--- src/rtl/matmul_seq_ctrl_if.sv ---
// matmul_seq_ctrl_if: start/status, A/B operand read and C result write bus.
// master = sequencer side, slave = buffer/environment side.
interface matmul_seq_ctrl_if #(
  parameter int AW_A = 3,
  parameter int AW_B = 4,
  parameter int AW_C = 3
);
  logic            start;
  logic            busy;
  logic            done;
  logic            a_rd_en;
  logic [AW_A-1:0] a_rd_addr;
  logic [31:0]     a_rd_data;
  logic            b_rd_en;
  logic [AW_B-1:0] b_rd_addr;
  logic [31:0]     b_rd_data;
  logic            res_wr_en;
  logic [AW_C-1:0] res_wr_addr;
  logic [31:0]     res_wr_data;
  logic            res_wr_ready;

  modport master (
    input  start,
    output busy,
    output done,
    output a_rd_en,
    output a_rd_addr,
    input  a_rd_data,
    output b_rd_en,
    output b_rd_addr,
    input  b_rd_data,
    output res_wr_en,
    output res_wr_addr,
    output res_wr_data,
    input  res_wr_ready
  );

  modport slave (
    output start,
    input  busy,
    input  done,
    input  a_rd_en,
    input  a_rd_addr,
    output a_rd_data,
    input  b_rd_en,
    input  b_rd_addr,
    output b_rd_data,
    input  res_wr_en,
    input  res_wr_addr,
    input  res_wr_data,
    output res_wr_ready
  );
endinterface

--- src/rtl/matmul_seq_ctrl.sv ---
// matmul_seq_ctrl: C = A x B on one shared MAC lane, row-major over C.
// Ports: clk, rst_n (async low), bus (matmul_seq_ctrl_if.master).
// Option MATMUL_SEQ_CTRL_ACC_SAT_EN: signed operands, saturating acc.
module matmul_seq_ctrl #(
  parameter int left_size   = 2,
  parameter int middle_size = 3,
  parameter int right_size  = 4
) (
  input logic               clk,
  input logic               rst_n,
  matmul_seq_ctrl_if.master bus
);
  localparam int NA = left_size * middle_size;
  localparam int NB = middle_size * right_size;
  localparam int NC = left_size * right_size;
  localparam int AW_A = (NA > 1) ? $clog2(NA) : 1;
  localparam int AW_B = (NB > 1) ? $clog2(NB) : 1;
  localparam int AW_C = (NC > 1) ? $clog2(NC) : 1;
  localparam int IW = (left_size > 1) ? $clog2(left_size) : 1;
  localparam int JW = (right_size > 1) ? $clog2(right_size) : 1;
  localparam int KW = (middle_size > 1) ? $clog2(middle_size) : 1;

  typedef enum logic [2:0] {
    S_IDLE, S_FETCH, S_LAST, S_WRITE, S_DONE
  } state_t;

  state_t        r_state;
  state_t        w_next;
  logic [IW-1:0] r_i;
  logic [JW-1:0] r_j;
  logic [KW-1:0] r_k;
  logic [31:0]   r_acc;
  logic          r_pend;
  logic [31:0]   w_acc_nxt;
  logic          w_busy;
  logic          w_done;
  logic          w_rd;
  logic          w_wr;
  logic          w_k_last;
  logic          w_j_last;
  logic          w_i_last;
  logic          w_el_last;
  logic          w_accept;

  assign w_k_last  = (r_k == KW'(middle_size - 1));
  assign w_j_last  = (r_j == JW'(right_size - 1));
  assign w_i_last  = (r_i == IW'(left_size - 1));
  assign w_el_last = w_j_last & w_i_last;
  assign w_accept  = (r_state == S_WRITE) & bus.res_wr_ready;

`ifdef MATMUL_SEQ_CTRL_ACC_SAT_EN
  logic               r_sat;
  logic signed [63:0] w_prod;
  logic signed [65:0] w_sum;
  logic               w_ovf;

  assign w_prod = 64'($signed(bus.a_rd_data)) *
                  64'($signed(bus.b_rd_data));
  assign w_sum  = {{34{r_acc[31]}}, r_acc} +
                  {{2{w_prod[63]}}, w_prod};
  // Result fits in 32 bits only if bits 65..31 are all equal.
  assign w_ovf  = ~((&w_sum[65:31]) | ~(|w_sum[65:31]));

  always_comb begin
    w_acc_nxt = w_sum[31:0];
    if (r_sat)
      w_acc_nxt = r_acc;
    else if (w_ovf)
      w_acc_nxt = w_sum[65] ? 32'h8000_0000 : 32'h7FFF_FFFF;
  end

  // Once clamped, the element result stays pinned at the rail.
  always_ff @(posedge clk or negedge rst_n) begin
    if (!rst_n)
      r_sat <= 1'b0;
    else if ((r_state == S_IDLE) || w_accept)
      r_sat <= 1'b0;
    else if (r_pend && w_ovf)
      r_sat <= 1'b1;
  end
`else
  logic [31:0] w_prod;

  assign w_prod    = bus.a_rd_data * bus.b_rd_data;
  assign w_acc_nxt = r_acc + w_prod;
`endif

  always_comb begin
    w_next = r_state;
    w_busy = 1'b0;
    w_done = 1'b0;
    w_rd   = 1'b0;
    w_wr   = 1'b0;
    unique case (r_state)
      S_IDLE: begin
        if (bus.start) w_next = S_FETCH;
      end
      S_FETCH: begin
        w_busy = 1'b1;
        w_rd   = 1'b1;
        if (w_k_last) w_next = S_LAST;
      end
      S_LAST: begin
        w_busy = 1'b1;
        w_next = S_WRITE;
      end
      S_WRITE: begin
        w_busy = 1'b1;
        w_wr   = 1'b1;
        if (bus.res_wr_ready)
          w_next = w_el_last ? S_DONE : S_FETCH;
      end
      S_DONE: begin
        w_done = 1'b1;
        w_next = S_IDLE;
      end
      default: w_next = S_IDLE;
    endcase
  end

  always_ff @(posedge clk or negedge rst_n) begin
    if (!rst_n)
      r_state <= S_IDLE;
    else
      r_state <= w_next;
  end

  // r_pend marks the cycle in which the previous read's data is present.
  always_ff @(posedge clk or negedge rst_n) begin
    if (!rst_n) begin
      r_i    <= '0;
      r_j    <= '0;
      r_k    <= '0;
      r_acc  <= '0;
      r_pend <= 1'b0;
    end else begin
      r_pend <= w_rd;
      if (r_pend)
        r_acc <= w_acc_nxt;
      if ((r_state == S_IDLE) && bus.start) begin
        r_i   <= '0;
        r_j   <= '0;
        r_k   <= '0;
        r_acc <= '0;
      end
      if ((r_state == S_FETCH) && !w_k_last)
        r_k <= r_k + 1'b1;
      if (w_accept) begin
        r_acc <= '0;
        r_k   <= '0;
        if (w_j_last) begin
          r_j <= '0;
          r_i <= w_i_last ? '0 : r_i + 1'b1;
        end else begin
          r_j <= r_j + 1'b1;
        end
      end
    end
  end

  assign bus.busy        = w_busy;
  assign bus.done        = w_done;
  assign bus.a_rd_en     = w_rd;
  assign bus.b_rd_en     = w_rd;
  assign bus.res_wr_en   = w_wr;
  assign bus.a_rd_addr   = w_rd ?
    AW_A'(r_i) * AW_A'(middle_size) + AW_A'(r_k) : '0;
  assign bus.b_rd_addr   = w_rd ?
    AW_B'(r_k) * AW_B'(right_size) + AW_B'(r_j) : '0;
  assign bus.res_wr_addr = w_wr ?
    AW_C'(r_i) * AW_C'(right_size) + AW_C'(r_j) : '0;
  assign bus.res_wr_data = w_wr ? r_acc : '0;
endmodule

--- src/flat_wrapper.sv ---
// flat-port wrapper written by rule: the top's interface ports become plain ports
module matmul_seq_ctrl_flat 
#(
  parameter int left_size   = 2,
  parameter int middle_size = 3,
  parameter int right_size  = 4
)
  (clk, rst_n, bus_start, bus_busy, bus_done, bus_a_rd_en, bus_a_rd_addr, bus_a_rd_data, bus_b_rd_en, bus_b_rd_addr, bus_b_rd_data, bus_res_wr_en, bus_res_wr_addr, bus_res_wr_data, bus_res_wr_ready);
  matmul_seq_ctrl_if #(.AW_A(3), .AW_B(4), .AW_C(3)) bus_i ();
  input logic clk;
  input logic rst_n;
  input wire logic [$bits(bus_i.start)-1:0] bus_start;
  output wire logic [$bits(bus_i.busy)-1:0] bus_busy;
  output wire logic [$bits(bus_i.done)-1:0] bus_done;
  output wire logic [$bits(bus_i.a_rd_en)-1:0] bus_a_rd_en;
  output wire logic [$bits(bus_i.a_rd_addr)-1:0] bus_a_rd_addr;
  input wire logic [$bits(bus_i.a_rd_data)-1:0] bus_a_rd_data;
  output wire logic [$bits(bus_i.b_rd_en)-1:0] bus_b_rd_en;
  output wire logic [$bits(bus_i.b_rd_addr)-1:0] bus_b_rd_addr;
  input wire logic [$bits(bus_i.b_rd_data)-1:0] bus_b_rd_data;
  output wire logic [$bits(bus_i.res_wr_en)-1:0] bus_res_wr_en;
  output wire logic [$bits(bus_i.res_wr_addr)-1:0] bus_res_wr_addr;
  output wire logic [$bits(bus_i.res_wr_data)-1:0] bus_res_wr_data;
  input wire logic [$bits(bus_i.res_wr_ready)-1:0] bus_res_wr_ready;
  assign bus_i.start = bus_start;
  assign bus_busy = bus_i.busy;
  assign bus_done = bus_i.done;
  assign bus_a_rd_en = bus_i.a_rd_en;
  assign bus_a_rd_addr = bus_i.a_rd_addr;
  assign bus_i.a_rd_data = bus_a_rd_data;
  assign bus_b_rd_en = bus_i.b_rd_en;
  assign bus_b_rd_addr = bus_i.b_rd_addr;
  assign bus_i.b_rd_data = bus_b_rd_data;
  assign bus_res_wr_en = bus_i.res_wr_en;
  assign bus_res_wr_addr = bus_i.res_wr_addr;
  assign bus_res_wr_data = bus_i.res_wr_data;
  assign bus_i.res_wr_ready = bus_res_wr_ready;
  matmul_seq_ctrl #(.left_size(left_size), .middle_size(middle_size), .right_size(right_size)) u_core (.clk(clk), .rst_n(rst_n), .bus(bus_i));
endmodule
--- config.mk ---
export PLATFORM = asap7
export DESIGN_NAME = matmul_seq_ctrl_flat
export DESIGN_NICKNAME = d
export VERILOG_FILES = /design/src/rtl/matmul_seq_ctrl_if.sv /design/src/rtl/matmul_seq_ctrl.sv /design/src/flat_wrapper.sv
export SDC_FILE = /design/constraint.sdc
export NUM_CORES = 1
export LEC_CHECK = 0
export ABC_AREA = 1
export BUFFER_PORTS_ARGS = -buffer_cell BUFx2_ASAP7_75t_R
export CAP_MARGIN = 20
export CORE_MARGIN = 1
export CORE_UTILIZATION = 35
export CORNER = TC
export CTS_CLUSTER_DIAMETER = 10
export CTS_CLUSTER_SIZE = 30
export DETAILED_ROUTE_END_ITERATION = 10
export PLACE_DENSITY_LB_ADDON = 0.2
export SYNTH_ARGS = -nofsm -noshare
export SYNTH_HDL_FRONTEND = slang
export SYNTH_SLANG_ARGS = --single-unit
--- constraint.sdc ---
# times in ps, capacitances in fF
create_clock -name clk -period 1690 [get_ports clk]
set_clock_uncertainty 5 [all_clocks]
set_input_delay 0 -clock clk [delete_from_list [all_inputs] [get_ports clk]]
set_output_delay 0 -clock clk [all_outputs]
set_load 1 [all_outputs]
## After elaboration in Yosys (flattened, before gate mapping)

Cells that the tools add are included.

- Word-level logic and storage cells: 60
- Register bits after elaboration: 41
- Output and inout bits: 47

- Reductions and logical operators: 9
- Bitwise gates (word level): 2
- Equality and inequality tests: 9
- Multiply operators: 2
- Add/sub/neg operators: 7
- Mux-type cells: 25

Operator list:

| kind | count |
|---|---|
| $mux 32 | 4 |
| $add 32x32->32 | 1 |
| $mul 32x32->32 | 1 |
| $mux 3 | 6 |
| $pmux 3 s4 | 1 |
| $mux 2 | 5 |
| $mux 1 | 8 |
| $add 3x2->3 | 2 |
| $eq 3x2->1 const B | 2 |
| $reduce_bool 3->1 | 2 |
| $add 2x1->2 const B | 2 |
| $add 4x2->4 | 1 |
| $eq 2x2->1 const B | 2 |
| $mux 4 | 1 |
| $ne 2x2->1 const B | 2 |
| $eq 3x1->1 const B | 1 |
| $eq 3x3->1 const B | 1 |
| $logic_not 3->1 | 1 |
| $mul 1x2->3 const B | 1 |
| $reduce_and 3->1 | 1 |
| $reduce_or 3->1 | 1 |
| $and 1x1->1 | 2 |
| $logic_and 1x1->1 | 2 |
| $ne 2x1->1 const B | 1 |
| 3 further kinds | 3 |

## Depth between registers and ports, before layout

Gate-level depths: netlist (run 1).

- Depth after elaboration: 5
- Gate-level depth with buffers: 31
- Depth with buffers taken out: 27

## Worst setup path after synthesis (run 1)

No wires, ideal clock.

- Path kind: input to register
- From: in bus_b_rd_data[0]
- To: reg u_core.r_acc[31]
- Setup slack: 828.7 ps
- Data arrival time: 832.7 ps
- Stages on the path: 26
- Path buffers: 3
- Required time: 1661.3 ps
- Cell sequence: BUFx3 BUFx2 BUFx2 NAND2x1 FAx1 INVx1 FAx1 FAx1 INVx1 FAx1 INVx1 FAx1 INVx1 FAx1 INVx1 FAx1 INVx1 FAx1 XOR2x2 AND2x2 AO221x1 AOI21x1 OAI21x1 AO21x1 AND2x2 OAI21x1

- Cells in the longest elaborated chain, start to end: 5

Ends and longest elaborated chain:

| what | line | source |
|---|---|---|
| start, declared | flat_wrapper.sv:20 | `input wire logic [$bits(bus_i.b_rd_data)-1:0] bus_b_rd_data;` |
| $mul 32x32->32 | matmul_seq_ctrl.sv:84 | `assign w_prod = bus.a_rd_data * bus.b_rd_data;` |
| $add 32x32->32 | matmul_seq_ctrl.sv:85 | `assign w_acc_nxt = r_acc + w_prod;` |
| $mux 32 | matmul_seq_ctrl.sv:138 | `if (r_pend)` |
| $mux 32 | matmul_seq_ctrl.sv:140 | `if ((r_state == S_IDLE) && bus.start) begin` |
| $mux 32 | matmul_seq_ctrl.sv:148 | `if (w_accept) begin` |
| end signal, assigned | matmul_seq_ctrl.sv:139 | `r_acc <= w_acc_nxt;` |
| end, declared | matmul_seq_ctrl.sv:32 | `logic [31:0] r_acc;` |

No other way between the ends. The select of a mux whose other input is x is not followed.
A chain may end at the register's enable or synchronous reset.

## Worst setup path in the final report (run 1)

- From: in bus_a_rd_data[2]
- To: reg u_core.r_acc[31]

- Cells in the longest elaborated chain, start to end: 5

Ends and longest elaborated chain:

| what | line | source |
|---|---|---|
| start, declared | flat_wrapper.sv:17 | `input wire logic [$bits(bus_i.a_rd_data)-1:0] bus_a_rd_data;` |
| $mul 32x32->32 | matmul_seq_ctrl.sv:84 |  |
| $add 32x32->32 | matmul_seq_ctrl.sv:85 |  |
| $mux 32 | matmul_seq_ctrl.sv:138 |  |
| $mux 32 | matmul_seq_ctrl.sv:140 |  |
| $mux 32 | matmul_seq_ctrl.sv:148 |  |

No other way between the ends. The select of a mux whose other input is x is not followed.

==> flow_summary.yaml, run 1 <==
die:
  core-area_um2: 750
  dieHeight_um: 29.5
  die_w_um: 29.5
  rows: 101
  boundaryPins: 115
  die_area_um2: 872
  initial_core_util_pct: 35.4
clocking:
  cts_hold_buf: 3
  clock-root-buffer: "BUFx8"
  cts_setup_buffers: 0
  numCtsBuffers: 5
  clkTransAtPathRegs_ps: 18
  cts_resized: 0
  clock_path_buffers: 2
  clkSinkCount: 41
  htree_levels: 2
  clk_latency_ps: 50
  cts_tree: "built"
grt:
  grt_pass1_wl_um: 9750
  overflow: 0
  grt_pass1_vias: 18224
  grt_max_degree: 42
  grt_use_total_pct: 8.79
route:
  avgRoutedWirePerCell_um: 2.22
  drtPass1Iterations: 4
  m3_length_um: 3240
  drt-total-wl_um: 6120
  drtIter0Drc: 242
  ant_nets: 0
  vias_per_cell: 6.37
  wl_m4_um: 441
  remaining_drc_errors: 0
  wl_m2_um: 2270
  via_count: 17606
critical_path:
  end_kind: "flop"
  required_ps: 1716
  worstPathArrival_ps: 951
  cp_max_fo: 17
  startpoint_type: "primary input"
  crit_type: "primary input to flop"
job:
  maxCapViolCount: 0
sta:
  worst_pin_slew_ps: 207
  whs_ps: -3.11
  rsz0062_at_grt: "false"
  fin_crit_sh_pct: 54.8
  fin_ws_ps: 765
  slew_headroom_pct: 35.3
  finalHoldViolations: 7
  tns_ps: 0
  max_freq_mhz: 1080
  setup_viol: 0
  slew_violations: 0
  post-route-min-period_ps: 925
placed_design:
  hpwl_um: 5080
  place_ws_ps: 702
  routabilityCongestion: 0.568
  numPortBuffers: 114
status:
  status: "finished with violations"
  violations: "negative hold slack"
synthesis:
  synth.top_cell.area_share_pct: 32.6
  synth-seq-cells: 41
  synth.avg_cell_area_um2: 0.108
  synth_top_area_cell: "FAx1"
  synthArstFlopShare_pct: 100
  synth_area_um2: 265
  ys.warnings.count: 1
  yosysMostFrequentCell: "INVx1"
  synth_area_leaders: "FAx1 33%, AND2x2 16%, INVx1 11%"
  synthDistinctLibCells: 33
  synth_ff_type: "DFFASRHQNx1"
  seq_area_frac_synth_pct: 5.86
  synth_cells: 2453
  synth.top_cells.by_count: "669 x INVx1, 488 x AND2x2, 424 x FAx1, 200 x NAND2x1, 158 x XOR2x2"
cells_and_area:
  drive_above_1_share_pct: 33.1
  antenna_cells: 0
  fillers: 3982
  fin_nets: 3000
  syn_to_final_growth_pct: 3.96
worst_hold_path:
  hold_class: "primary input to async pin"
-- registers in the layout, indices dropped and copies added (netlist names) --
name,count
u_core.r_pend,1
u_core.r_j,2
u_core.r_state,3
u_core.r_acc,32
u_core.r_k,2
u_core.r_i,1
-- metrics by stage --
step	area, um^2	util (%)	cells
2_1_floorplan	267	-	2493
3_3_place_gp	274	36.6	2751
3_5_place_dp	274	36.6	2751
4_1_cts	276	36.8	2762
5_1_grt	276	36.8	2762
6_report	276	36.8	2762
-- critical path: stages --
cell and delay [ps]:
BUFx2 46, BUFx3 53, AND2x2 37, FAx1 113, FAx1 109, FAx1 87
FAx1 76, XNOR2x2 41, FAx1 69, XOR2x2 42, NAND2x1 16, OAI21x1 17
NAND2x1 20, OAI21x1 20, AOI21x1 28, OAI21x1 27, AOI21x1 33, OAI21x1 31
AO21x1 35, AND2x2 24, OAI21x1 11
-- cell usage in the layout, fill, tap and decap left out --
| cell type | n |
|---|---|
| NAND2x1 | 200 |
| AND4x1 | 1 |
| XOR2x2 | 158 |
| INVx3 | 1 |
| AOI21x1 | 25 |
| XNOR2x2 | 26 |
| NOR3x1 | 4 |
| DFFASRHQNx1 | 41 |
| AND2x2 | 488 |
| AND3x1 | 15 |
| OAI22x1 | 11 |
| NOR2x1 | 107 |
| AND4x2 | 1 |
| AO32x1 | 23 |
| OAI21x1 | 44 |
| BUFx8 | 6 |
| AOI211x1 | 1 |
| OA21x2 | 5 |
| BUFx3 | 5 |
| XOR2x1 | 7 |
| INVx1 | 669 |
| OA211x2 | 3 |
| AO221x1 | 3 |
| OR3x1 | 6 |
| MAJx2 | 6 |
| TIEHIx1 | 41 |
| BUFx2 | 118 |
| AO21x1 | 39 |
| NAND2x2 | 2 |
| AOI22x1 | 3 |
| FAx1 | 424 |
| OR2x2 | 11 |
| NAND3x1 | 15 |
-- area by class of cell --
type                    count  area (um^2)  share of cell area, %
multi-input cells        1628          212                   76.7
inverters                 669         29.3                   10.6
flip-flops and latches     41         15.5                   5.64
repair buffers            122         8.97                   3.25
well taps                 253         7.38                   2.68
tie cells                  41         1.79                  0.650
clock buffers               7         1.12                  0.407
clock inverters             1       0.0729                 0.0264
-- layer usage --
layer	vias to the layer above	part of all wire, %	global-route usage [%]
M1	6066	-	-
M2	10621	37	20.1
M3	810	53	19.3
M4	109	7.2	1.63
M5	0	2.8	1.46
M6	0	0	0
M7	-	0	0
-- final timing paths --
path / startpoint / to / slack, ps / depth (start not counted)
min in group clk: bus_start / u_core.r_state[0]$_DFFE_PN0P_ / 8 / 6
worst max-delay path: bus_a_rd_data[2] / u_core.r_acc[31]$_DFFE_PN0P_ / 765 / 21
worst min-delay path: rst_n / u_core.r_state[2]$_DFFE_PN0P_ / -3 / 2
worst max register to register: u_core.r_acc[23]$_DFFE_PN0P_ / u_core.r_acc[28]$_DFFE_PN0P_ / 783 / 23
worst min register to register: u_core.r_acc[20]$_DFFE_PN0P_ / u_core.r_acc[20]$_DFFE_PN0P_ / 68 / 1
max in group asynchronous: rst_n / u_core.r_acc[15]$_DFFE_PN0P_ / 1638 / 2
-- cells by family after synthesis --
family          share of synthesized area [%]
other cells                            0.0165
fa+ha+maj                                32.9
simple gates                             28.6
flops                                    5.86
compound gates                           6.66
buf+inv                                  14.3
xor+xnor                                 11.6
Power of run 1 is left out: the tool's default activity adds up to more than one toggle a clock period on the data nets, which glitch-free logic cannot reach.
==> run 2: changes to the inputs <==
==> constraint.sdc (replaced) <==
# times in ps, capacitances in fF
create_clock -name clk -period 750 [get_ports clk]
set_clock_uncertainty 5 [all_clocks]
set_input_delay 0 -clock clk [delete_from_list [all_inputs] [get_ports clk]]
set_output_delay 0 -clock clk [all_outputs]
set_load 1 [all_outputs]
==> run 2 against run 1 <==
Compared with the run above:
- the run ends with negative setup slack unresolved
- cell count grew 14%
- worst hold slack gained 11 ps
- critical path depth grew 2
- routed wire length grew 12%
- die area is the same
- sequential share of layout area shrank 0.68 points
- critical path type is now flop to flop
- non-clock buffer count grew 399
- global-route usage grew 1.0 points
==> flow_summary.yaml, run 2 (same netlist as run 1, synthesis figures left out) <==
route:
  via_count: 19537
  wl_m4_um: 500
  drtPass1Iterations: 4
  drtIter0Drc: 292
  ant_nets: 0
  remaining_drc_errors: 0
  m3_length_um: 3750
  avgRoutedWirePerCell_um: 2.17
  drt-total-wl_um: 6850
  wl_m2_um: 2490
  vias_per_cell: 6.18
cells_and_area:
  final_common_cell: "INVx1"
  largestRegisters: "u_core.r_acc x32, u_core.r_state x3"
  fin_nets: 3399
  fillers: 4113
  layout_common_cells: "669 x INVx1, 485 x AND2x2, 424 x FAx1"
  syn_to_final_growth_pct: 18.2
  largest_reg_flops: 32
  final_util_pct: 41.8
  top_register: "u_core.r_acc"
  regArea_um2: 15.5
  multi_input_area_um2: 212
  antenna_cells: 0
  drive_above_1_share_pct: 42.7
clocking:
  clock_path_buffers: 2
  clkTransAtPathRegs_ps: 17
  cts_tree: "built"
  clk_latency_ps: 51
  clock-root-buffer: "BUFx8"
  htree_levels: 2
  clkSinkCount: 41
  numCtsBuffers: 5
die:
  rows: 101
  die_area_um2: 872
  boundaryPins: 115
  initial_core_util_pct: 35.4
  die_w_um: 29.5
  core-area_um2: 750
  dieHeight_um: 29.5
sta:
  finalHoldViolations: 0
  whs_ps: 7.41
  fin_ws_ps: -115
  tns_ps: -1592
  slew_headroom_pct: 41.6
  max_freq_mhz: 1160
  worst_pin_slew_ps: 187
  fin_crit_sh_pct: 115
  post-route-min-period_ps: 865
  setup_viol: 20
  rsz0062_at_grt: "true"
  slew_violations: 0
critical_path:
  startpoint_type: "flop"
  worstRegToRegCells: 23
  r2r_slack_ps: -115
  startpoint: "u_core.r_acc[22]$_DFFE_PN0P_"
  worstPathArrival_ps: 888
  setup.worst_path.end: "u_core.r_acc[29]$_DFFE_PN0P_"
  required_ps: 772
  worstReg2RegEnd: "u_core.r_acc[29]$_DFFE_PN0P_"
  rr_startpoint: "u_core.r_acc[22]$_DFFE_PN0P_"
  end_kind: "flop"
  crit_type: "flop to flop"
  cp_max_fo: 4
grt:
  overflow: 0
  grt_use_total_pct: 9.81
  grt_max_degree: 31
  grt_pass1_vias: 20221
  grt_pass1_wl_um: 10800
placed_design:
  numPortBuffers: 114
  hpwl_um: 6040
  routabilityCongestion: 0.591
worst_hold_path:
  hold_class: "primary input to flop"
status:
  violations: "negative setup slack"
  status: "finished with violations"
job:
  maxCapViolCount: 0
[run 2: changes by cell type in the layout (fill, tap and decap cells not counted), sizes merged]
cell / change
INV: -1
BUF: +400
[run 2: worst max-delay path, cell delays in order, from the launching register on]
cell and delay, ps:
DFFASRHQNx1 70, FAx1 55, INVx1 19, FAx1 62
FAx1 75, INVx1 27, FAx1 47, INVx1 19
FAx1 41, INVx1 18, FAx1 48, INVx1 21
FAx1 48, INVx1 25, FAx1 54, BUFx3 27
XOR2x2 32, AO21x1 27, BUFx3 20, AO21x1 22
AO221x1 32, AOI21x1 18, OAI21x1 13, OAI22x1 16
[run 2: area by class of cell]
class                           count  share of cell area, %
Tap cell                          253                   2.35
Timing Repair Buffer              521                   14.6
Inverter                          669                   9.33
Tie cell                           41                  0.572
Sequential cell                    41                   4.96
Multi-Input combinational cell   1628                   67.7
Clock buffer                        8                  0.432
[run 2: stage by stage]
step	instance area, um^2	worst slack (ps)	instances
finish	314	-115	3161
global route	314	-158	3161
CTS	313	-127	3157
detailed placement	310	-193	3128
global placement	310	-196	3128
floorplan	271	-61.2	2493
[run 2: timing repair]
action                     4_1_cts  5_1_grt
setup endpoints to repair       20       21
hold buffers                     6        0
setup buffers                   18        6
gates resized for setup          3        1
hold endpoints to repair        45        0
pin swaps                       37       39
[run 2: worst min-delay path by stage]
stage / slack, ps / cells after the start / start / to
finish: 7 / 6 / bus_start / u_core.r_state[0]$_DFFE_PN0P_
global route: 6 / 6 / bus_start / u_core.r_state[0]$_DFFE_PN0P_
global placement: 32 / 3 / bus_res_wr_ready / u_core.r_state[1]$_DFFE_PN0P_
floorplan: -26 / 0 / rst_n / u_core.r_acc[0]$_DFFE_PN0P_
CTS: 4 / 6 / bus_start / u_core.r_state[0]$_DFFE_PN0P_
detailed placement: 33 / 3 / bus_res_wr_ready / u_core.r_state[1]$_DFFE_PN0P_
[run 2: per-layer routing]
metal,global-route usage (%),up-vias,part of all wire [%]
M7,0,-,0
M6,0,0,0
M5,1.12,0,1.7
M4,1.38,92,7.3
M3,22.5,891,55
M2,22.1,11691,36
M1,-,6863,-
Power of run 2 is left out for the same reason.
==> run 3: changes to the inputs <==
--- a/config.mk
+++ b/config.mk
@@ -5,7 +5,6 @@
 export SDC_FILE = /design/constraint.sdc
 export NUM_CORES = 1
 export LEC_CHECK = 0
-export ABC_AREA = 1
 export BUFFER_PORTS_ARGS = -buffer_cell BUFx2_ASAP7_75t_R
 export CAP_MARGIN = 20
 export CORE_MARGIN = 1
@@ -15,6 +14,7 @@
 export CTS_CLUSTER_SIZE = 30
 export DETAILED_ROUTE_END_ITERATION = 10
 export PLACE_DENSITY_LB_ADDON = 0.2
+export SKIP_CTS_REPAIR_TIMING = 1
 export SYNTH_ARGS = -nofsm -noshare
 export SYNTH_HDL_FRONTEND = slang
 export SYNTH_SLANG_ARGS = --single-unit
==> constraint.sdc (replaced) <==
# times in ps, capacitances in fF
create_clock -name clk -period 860 [get_ports clk]
set_clock_uncertainty 5 [all_clocks]
set_input_delay 0 -clock clk [delete_from_list [all_inputs] [get_ports clk]]
set_output_delay 0 -clock clk [all_outputs]
set_load 1 [all_outputs]
==> run 3 against run 2 <==
Compared with the run above:
- the flow finishes with violations (negative hold slack, negative setup slack)
- worst setup slack improved by 84 ps
- global-route usage grew 0.12 points
- count of clock-buffer cells in the layout decreased by 2
- sequential cell count stayed put
- maximum frequency is 2.9% lower
- critical path depth is 2 lower
- register-to-register slack better by 84 ps
- final area down 4.8%
- sequential share of layout area grew 0.25 points
- first-iteration DRC count grew 16%
==> flow_summary.yaml, run 3 <==
status:
  status: "finished with violations"
  violations: "negative hold slack, negative setup slack"
cells_and_area:
  top_register: "u_core.r_acc"
  drive_above_1_share_pct: 47.8
  layout_common_cells: "594 x INVx1, 472 x AND2x2, 424 x FAx1"
  largest_reg_flops: 32
  multi_input_area_um2: 204
  largestRegisters: "u_core.r_acc x32, u_core.r_state x3"
  syn_to_final_growth_pct: 17.8
  antenna_cells: 0
  fin_area_um2: 298
  final_common_cell: "INVx1"
  regArea_um2: 15.5
  fillers: 3954
  final_util_pct: 41.6
  fin_nets: 3179
clocking:
  htree_levels: 2
  clock-root-buffer: "BUFx8"
  clk_latency_ps: 52
  numCtsBuffers: 5
  clkSinkCount: 41
  clkTransAtPathRegs_ps: 18
  cts_tree: "built"
  clock_path_buffers: 2
route:
  via_count: 18201
  ant_nets: 0
  m3_length_um: 3810
  wl_m4_um: 424
  drtIter0Drc: 339
  vias_per_cell: 6.20
  remaining_drc_errors: 0
  drt-total-wl_um: 6640
  drtPass1Iterations: 5
  avgRoutedWirePerCell_um: 2.26
  wl_m2_um: 2280
sta:
  slew_violations: 0
  slew_headroom_pct: 36.7
  fin_ws_ps: -31.2
  fin_crit_sh_pct: 104
  worst_pin_slew_ps: 203
  post-route-min-period_ps: 891
  finalHoldViolations: 13
  rsz0062_at_grt: "true"
  setup_viol: 8
  whs_ps: -4.02
  max_freq_mhz: 1120
die:
  dieHeight_um: 28.9
  die_area_um2: 835
  core-area_um2: 717
  die_w_um: 28.9
  initial_core_util_pct: 35.3
  rows: 99
  boundaryPins: 115
synthesis:
  synthDistinctLibCells: 33
  synth.top_cell.area_share_pct: 34.2
  synth_area_um2: 253
  synth_ff_type: "DFFASRHQNx1"
  synth_cells: 2260
  yosysMostFrequentCell: "INVx1"
  synth-seq-cells: 41
  ys.warnings.count: 1
  synth.avg_cell_area_um2: 0.112
  synthArstFlopShare_pct: 100
  seq_area_frac_synth_pct: 6.14
  synth_area_leaders: "FAx1 34%, AND2x2 16%, INVx1 10%"
  synth_top_area_cell: "FAx1"
  synth.top_cells.by_count: "595 x INVx1, 473 x AND2x2, 424 x FAx1, 146 x XNOR2x2, 128 x NAND2x1"
critical_path:
  cp_max_fo: 4
  cp.depth: 21
  required_ps: 890
  cp_slowest_cell: "FAx1"
  crit_chain: "FAx1 -> INVx1 -> FAx1 -> FAx1 -> INVx1 -> FAx1 -> XNOR2x2 -> XOR2x2 -> FAx1 -> INVx1 -> FAx1 -> OR2x2 -> MAJx2 -> AO21x1 -> OA211x2 -> AO211x2 -> AO21x1 -> OA21x2 -> MAJx2 -> XOR2x2 -> OA211x2"
  worstRegToRegCells: 21
  cp_common_cell: "FAx1"
  startpoint_type: "flop"
  cp.buffers_inverters: 3
  end_kind: "flop"
  worstPathArrival_ps: 921
  crit_type: "flop to flop"
  crit_family: "adder cells"
  cpPeakStageDelay_ps: 76
job:
  maxCapViolCount: 0
placed_design:
  placed_area_um2: 295
  numPortBuffers: 114
  routabilityCongestion: 0.594
  hpwl_um: 5940
  place_ws_ps: -125
grt:
  grt_pass1_vias: 18712
  grt_use_total_pct: 9.93
  overflow: 0
  grt_max_degree: 42
  grt_pass1_wl_um: 10300
worst_hold_path:
  hold_class: "primary input to async pin"
-- run 3: cell types whose count changed after synthesis, moves of 15 or more --
cell / delta
AO21x1: -16
AOI21x1: -20
NAND2x1: -72
XOR2x2: -82
XNOR2x2: +120
INVx1: -74
AO32x1: -21
NOR2x1: -40
AND2x2: -15
MAJx2: +32
NAND3x1: -15
OAI21x1: -40
-- run 3: worst reg2reg max path, delay by kind of cell, from the launching register on --
family | cells | stage delay, ps
fa+ha+maj | 8 | 404
compound gates | 6 | 181
xor+xnor | 3 | 115
flops | 1 | 71
buf+inv | 3 | 61
simple gates | 1 | 37
-- run 3: cell type report --
type,instances,share of cell area (%)
clock buffer,6,0.318
multi-input combinational,1515,68.3
tap,248,2.42
sequential,41,5.21
tie,41,0.601
clock inverter,2,0.0586
inverter,595,8.72
timing repair buffer,488,14.4
-- run 3: routing by layer --
layer | global-route usage [%] | part of all wire [%]
M3 | 23.6 | 57
M2 | 21.2 | 34
M7 | 0 | 0
M6 | 0 | 0
M5 | 1.30 | 1.9
M4 | 1.50 | 6.4
-- run 3: path summary, 6_finish.rpt --
| check | start | endpoint | slack, ps |
|---|---|---|---|
| min in group clk | bus_res_wr_ready | u_core.r_j[1]$_DFFE_PN0P_ | 2 |
| max reg2reg | u_core.r_acc[13]$_DFFE_PN0P_ | u_core.r_acc[28]$_DFFE_PN0P_ | -31 |
| min | rst_n | u_core.r_acc[17]$_DFFE_PN0P_ | -4 |
| max | u_core.r_acc[13]$_DFFE_PN0P_ | u_core.r_acc[28]$_DFFE_PN0P_ | -31 |
| min reg2reg | u_core.r_j[1]$_DFFE_PN0P_ | u_core.r_j[1]$_DFFE_PN0P_ | 70 |
| max in group asynchronous | rst_n | u_core.r_acc[5]$_DFFE_PN0P_ | 816 |
-- run 3: cell families after synthesis --
kind of cell | count (synthesis) | share of synthesized area (%)
other | 1 | 0.0173
AOI/OAI and AO/OA | 90 | 4.07
adders and majority gates | 462 | 36.1
and+or+nand+nor | 728 | 25.2
buffers and inverters | 703 | 13.5
DFF | 41 | 6.14
xor gates and xnor gates | 235 | 15.0
-- run 3: per-stage QoR --
step / hold WS [ps] / instances / TNS [ps]
5_1_grt: 0.584 / 2936 / -530
6_report: -4.02 / 2936 / -143
4_1_cts: -27.4 / 2916 / -398
3_5_place_dp: 33.0 / 2908 / -1169
3_3_place_gp: 32.3 / 2908 / -1125
2_1_floorplan: -26.2 / 2300 / -29.0
Power of run 3 is left out for the same reason.
